**config.mk**
```make
export PLATFORM = ihp-sg13g2
export DESIGN_NAME = seq001_scanner
export DESIGN_NICKNAME = d
export VERILOG_FILES = /design/src/rtl/seq001_scanner.sv
export SDC_FILE = /design/constraint.sdc
export NUM_CORES = 1
export LEC_CHECK = 0
export ABC_CLOCK_PERIOD_IN_PS = 3120
export BUFFER_PORTS_ARGS = -buffer_cell sg13g2_buf_2
export CAP_MARGIN = 20
export CORE_MARGIN = 20
export CORE_UTILIZATION = 34
export CTS_CLUSTER_DIAMETER = 120
export CTS_CLUSTER_SIZE = 4
export DETAILED_ROUTE_END_ITERATION = 10
export HOLD_SLACK_MARGIN = 0.08
export RECOVER_POWER = 50
export SETUP_SLACK_MARGIN = 0.05
export SLEW_MARGIN = 20
export SYNTH_ARGS = -nofsm -noshare
export SYNTH_HDL_FRONTEND = slang
export SYNTH_SLANG_ARGS = --single-unit
```
**constraint.sdc**
```tcl
create_clock -name clk -period 3.12 [get_ports clk]
set_input_delay 0.624 -clock clk [delete_from_list [all_inputs] [get_ports clk]]
set_output_delay 0.624 -clock clk [all_outputs]
set_load 0.01 [all_outputs]
```
**src/rtl/seq001_scanner.sv**
```systemverilog
// Scans a RAM address window, runs an overlapping "001" detector on dout[3].
// Optional sticky interrupt (irq / irq_clr) when SEQ001_IRQ_EN is defined.
module seq001_scanner #(
    parameter int ADDR_SIZE = 5,
    parameter int CNT_WIDTH = 8
) (
    input  logic                 clk,
    input  logic                 rst,
    input  logic                 start,
    input  logic [ADDR_SIZE-1:0] start_addr,
    input  logic [ADDR_SIZE-1:0] end_addr,
    output logic                 en_read,
    output logic [ADDR_SIZE-1:0] addr,
    input  logic                 din_bit,
    output logic                 busy,
    output logic                 done,
    output logic                 detect,
    output logic [ADDR_SIZE-1:0] match_addr,
`ifdef SEQ001_IRQ_EN
    output logic [CNT_WIDTH-1:0] match_count,
    output logic                 irq,
    input  logic                 irq_clr
`else
    output logic [CNT_WIDTH-1:0] match_count
`endif
);

    typedef enum logic [1:0] {
        C_IDLE,
        C_ISSUE,
        C_DRAIN,
        C_DONE
    } ctl_t;

    typedef enum logic [1:0] {
        S0,
        S1,
        S2
    } det_t;

    ctl_t ctl_q, ctl_d;
    det_t det_q, det_d;

    logic [ADDR_SIZE-1:0] cur_q, cur_d;
    logic [ADDR_SIZE-1:0] end_q, end_d;
    logic [ADDR_SIZE-1:0] a_q;
    logic                 v_q;
    logic                 accept;
    logic                 hit;
    logic                 detect_q;
    logic [ADDR_SIZE-1:0] match_addr_q;
    logic [CNT_WIDTH-1:0] match_count_q;
    logic                 cnt_full;

    always_comb begin
        ctl_d  = ctl_q;
        cur_d  = cur_q;
        end_d  = end_q;
        accept = 1'b0;
        unique case (ctl_q)
            C_IDLE: begin
                if (start) begin
                    accept = 1'b1;
                    cur_d  = start_addr;
                    end_d  = end_addr;
                    ctl_d  = C_ISSUE;
                end
            end
            C_ISSUE: begin
                cur_d = cur_q + 1'b1;
                if (cur_q == end_q)
                    ctl_d = C_DRAIN;
            end
            C_DRAIN: ctl_d = C_DONE;
            C_DONE:  ctl_d = C_IDLE;
            default: ctl_d = C_IDLE;
        endcase
    end

    assign en_read = (ctl_q == C_ISSUE);
    assign addr    = en_read ? cur_q : '0;
    assign busy    = (ctl_q == C_ISSUE) || (ctl_q == C_DRAIN);
    assign done    = (ctl_q == C_DONE);

    // v_q/a_q pair the bit returned this cycle with the address issued last cycle
    always_comb begin
        det_d = det_q;
        hit   = 1'b0;
        if (accept) begin
            det_d = S0;
        end else if (v_q) begin
            unique case (det_q)
                S0: det_d = din_bit ? S0 : S1;
                S1: det_d = din_bit ? S0 : S2;
                S2: begin
                    if (din_bit) begin
                        det_d = S0;
                        hit   = 1'b1;
                    end
                end
                default: det_d = S0;
            endcase
        end
    end

    assign cnt_full = &match_count_q;

    always_ff @(posedge clk) begin
        if (rst) begin
            ctl_q         <= C_IDLE;
            det_q         <= S0;
            cur_q         <= '0;
            end_q         <= '0;
            v_q           <= 1'b0;
            a_q           <= '0;
            detect_q      <= 1'b0;
            match_addr_q  <= '0;
            match_count_q <= '0;
        end else begin
            ctl_q    <= ctl_d;
            det_q    <= det_d;
            cur_q    <= cur_d;
            end_q    <= end_d;
            v_q      <= en_read;
            a_q      <= cur_q;
            detect_q <= hit;
            if (hit)
                match_addr_q <= a_q;
            if (accept)
                match_count_q <= '0;
            else if (hit && !cnt_full)
                match_count_q <= match_count_q + 1'b1;
        end
    end

    assign detect      = detect_q;
    assign match_addr  = match_addr_q;
    assign match_count = match_count_q;

`ifdef SEQ001_IRQ_EN
    // Setting in the DONE cycle sees the final count; set beats clear
    always_ff @(posedge clk) begin
        if (rst)
            irq <= 1'b0;
        else if (done && (match_count_q != '0))
            irq <= 1'b1;
        else if (irq_clr)
            irq <= 1'b0;
    end
`endif

endmodule
```
==> tab_implementation.tex <==
\begin{tabular}{lr}
\hline
Metric & Value \\
\hline
\multicolumn{2}{l}{\textbf{Outcome}} \\
Outcome & complete, no violations \\
\multicolumn{2}{l}{\textbf{Die}} \\
Effective utilization at floorplan & roughly 36\% \\
Horizontal extent of the die & 134 µm \\
IO Count & 36 \\
Row count & 24 \\
Taps Inserted & 0 \\
Standard cell core area & roughly 8500 µm² \\
Die area & about 18000 µm² \\
Die height & roughly 130 µm \\
\multicolumn{2}{l}{\textbf{Synthesis}} \\
Main synth FF type & sg13g2\_dfrbpq\_1 \\
Synth top area share & $\sim$55\% \\
Seq/Total Area, Yosys & between 50\% and 60\% \\
Number of register bits inferred by synthesis & 34 \\
Number of warning messages in the yosys log & 1 \\
Library cell with the highest instance count after synthesis & sg13g2\_dfrbpq\_1 \\
Average cell area after synthesis & approximately 17 µm² \\
Gate count after technology mapping & approximately 180 \\
Most area-consuming cells after synthesis & sg13g2\_dfrbpq\_1 55\%, sg13g2\_nand2\_1 7.5\%, sg13g2\_a21oi\_1 5.4\% \\
Top cell types by occurrence after synthesis & 34 x sg13g2\_dfrbpq\_1, 31 x sg13g2\_nand2\_1, 18 x sg13g2\_a21oi\_1 \\
Cell accounting for the most synthesized area & sg13g2\_dfrbpq\_1 \\
Mapped Area & about 3000 µm² \\
Synth unique cells & 29 \\
\multicolumn{2}{l}{\textbf{Drt}} \\
Drt wl/cell & slightly below 20 µm \\
Vias & $\sim$1400 \\
Total routed wirelength & between 5000 and 6000 µm \\
Detailed-router iteration count before antenna repair & 4 \\
Routed via count divided by cell count & just over 5 \\
Final antenna-violating net count & 0 \\
Final routed DRC violation total & 0 \\
Number of DRC markers in iteration 0 & 54 \\
\multicolumn{2}{l}{\textbf{Clock network}} \\
Number of gates resized after cts & 0 \\
Post-CTS clock slew at the launch and capture registers of the worst setup and hold paths & 0.04 ns \\
Buffers inserted during post-CTS setup optimization & 0 \\
Sinks on Clock Net & 34 \\
CTS tree & done \\
TritonCTS buffer count & 9 \\
Root Buffer & sg13g2\_buf\_4 \\
Number of hold buffers added after CTS & 0 \\
Clock latency on the worst-skew pair & about 0.22 ns \\
Maximum number of buffers from clock root to sink & 2 \\
Number of levels in the clock H-tree & 3 \\
\multicolumn{2}{l}{\textbf{Setup path}} \\
Crit path capture type & output pin \\
Worst-path fanout max & 8 \\
Reg2Reg Launch Point & v\_q \\
Element type at the critical path start & flip-flop \\
Data required time of the critical path & around 2.5 ns \\
Critical path start-end classification & flip-flop to output pin \\
Data arrival, critical path & 1.06 ns \\
Timing startpoint of the critical path & ctl\_q[1] \\
\multicolumn{2}{l}{\textbf{STA}} \\
Slew at the pin closest to its max-slew limit & between 0.4 and 0.5 ns \\
Min Hold Slack & around 0.28 ns \\
Total count of max-transition violations in the final report & 0 \\
Slew headroom & between 80 and 90\% \\
Fin crit period & roughly 1.7 ns \\
Post-route fraction of the period consumed by the critical path & between 50\% and 60\% \\
Max Freq & slightly below 600 MHz \\
Unrepaired setup endpoints after global routing & no \\
Setup skew after layout & about 0.0042 ns \\
Finish-stage setup viols & 0 \\
Pins over their fanout limit & 0 \\
Hold violation total from the final report & 0 \\
Setup total negative slack & 0 ns \\
\multicolumn{2}{l}{\textbf{Finish}} \\
Area grow syn2layout & 22.4\% \\
Layout cell share with drive strength beyond 1 & about 13\% \\
Combined area of the multi-input logic cells & 1220 µm² \\
Number of inserted diodes & 0 \\
Fillers & 553 \\
Flip-flop and latch area & about 1700 µm² \\
Number of nets in the layout & 274 \\
\multicolumn{2}{l}{\textbf{Pwr}} \\
Cell Int Power & 801 µW \\
Portion of total power attributed to the clock network & a little over a fifth \\
Part of the total power dissipated in sequential elements & 65.4\% \\
IR drop worst, VDD & $\sim$2.6 mV \\
Power Density & 272 nW/µm² \\
Net Sw Frac & between 20\% and 30\% \\
Relative contribution of combinational cells to total power & approximately an eighth \\
Power Total & between 1000 and 1500 µW \\
Power dissipated by switching net loads & a little over 200 µW \\
Leak & 0.305 µW \\
\multicolumn{2}{l}{\textbf{Global routing}} \\
Grt total ovfl & 0 \\
Initial antenna violation count & 0 \\
Gr usage total & under 10\% \\
Global-route wire length before repair & slightly above 8000 µm \\
Via count of the first global-routing pass & about 1400 \\
Maximum number of pins on one net before global-route repair & 9 \\
\multicolumn{2}{l}{\textbf{Place}} \\
Routability-driven placement congestion ratio & about 0.51 \\
Port Buffers & 35 \\
Dpl hpwl & between 4000 and 5000 µm \\
\multicolumn{2}{l}{\textbf{Min path}} \\
Beginning of the worst hold path & a\_q[1] \\
Worst min path class & flip-flop to flip-flop \\
\multicolumn{2}{l}{\textbf{Job}} \\
Count of max-cap constraint violations & 0 \\
\hline
\end{tabular}
## per-stage QoR
step / std cells / instance area (µm²) / util [%] / worst slack (ns)
after global placement: 249 / 3560 / 41.9 / 1.45
after detailed placement: 249 / 3560 / 41.9 / 1.45
after global routing: 264 / 3690 / 43.5 / 1.32
after floorplan: 215 / 3260 / - / 1.80
final: 264 / 3690 / 43.5 / 1.43
after CTS: 264 / 3720 / 43.8 / 1.40
## worst max-delay path, cell delays in order (launching register included)
cell             delay [ns]
sg13g2_dfrbpq_1        0.23
sg13g2_nand2b_1        0.12
sg13g2_inv_1           0.09
sg13g2_buf_1           0.17
sg13g2_nand2_1         0.11
sg13g2_inv_1           0.05
sg13g2_buf_2           0.08
## power groups by stage
stage	sequential [µW]	combinational [µW]	clock, µW
floorplan	658	95.2	0
global placement	665	129	0
detailed placement	665	131	0
CTS	658	132	226
global route	661	146	242
finish	658	130	217
## cell families (layout without fill, tap and decap cells)
kind of cell | Yosys count | after routing | synth area share (%)
AOI/OAI and AO/OA | 34 | 34 | 10.8
xor gates and xnor gates | 11 | 11 | 5.29
buffers and inverters | 19 | 68 | 4.27
DFF | 34 | 34 | 55.2
other | 1 | 34 | 0.240
and+or+nand+nor | 83 | 83 | 24.3
## cells in the final DEF (no fill, tap or decap), types with 4 or more instances in the layout
| cell type | synthesis | layout |
|---|---|---|
| sg13g2_inv_1 | 11 | 17 |
| sg13g2_nor4_1 | 4 | 4 |
| sg13g2_buf_1 | 5 | 22 |
| sg13g2_xnor2_1 | 10 | 10 |
| sg13g2_buf_4 | 1 | 9 |
| sg13g2_nand2_1 | 31 | 31 |
| sg13g2_o21ai_1 | 11 | 11 |
| sg13g2_a21oi_1 | 18 | 18 |
| sg13g2_nand3_1 | 6 | 6 |
| sg13g2_nor2b_1 | 5 | 5 |
| sg13g2_and2_1 | 5 | 5 |
| sg13g2_buf_2 | 2 | 20 |
| sg13g2_tiehi | 1 | 34 |
| sg13g2_nor2_1 | 16 | 16 |
| sg13g2_dfrbpq_1 | 34 | 34 |
## registers in the layout (all words and copies together) (netlist names)
register,cells
det_q,2
end_q,5
v_q,1
cur_q,5
a_q,5
detect,1
match_addr,5
ctl_q,2
match_count,8
## routing by layer
layer   share of wire, %  wire [µm]  GRT usage [%]
Metal4              0.91         47              0
Metal5                 0          0              0
Metal2                51       2660           10.2
Metal3                48       2470           7.21
## layout make-up
type | count | area share, %
timing repair buffer | 42 | 9.23
multi-input combinational | 128 | 33.0
inverter | 11 | 1.62
sequential | 34 | 45.1
clock inverter | 6 | 0.884
tie | 34 | 6.68
clock buffer | 9 | 3.54
## worst paths after layout
| check | endpoint | slack (ns) | depth (start not counted) |
|---|---|---|---|
| worst max-delay path | addr[0] | 1.43 | 6 |
| worst min-delay path | match_addr[1] | 0.28 | 2 |
| worst max register to register | match_count[6] | 1.80 | 5 |
| worst min register to register | match_addr[1] | 0.28 | 2 |
(Power assumes the default switching activity.)
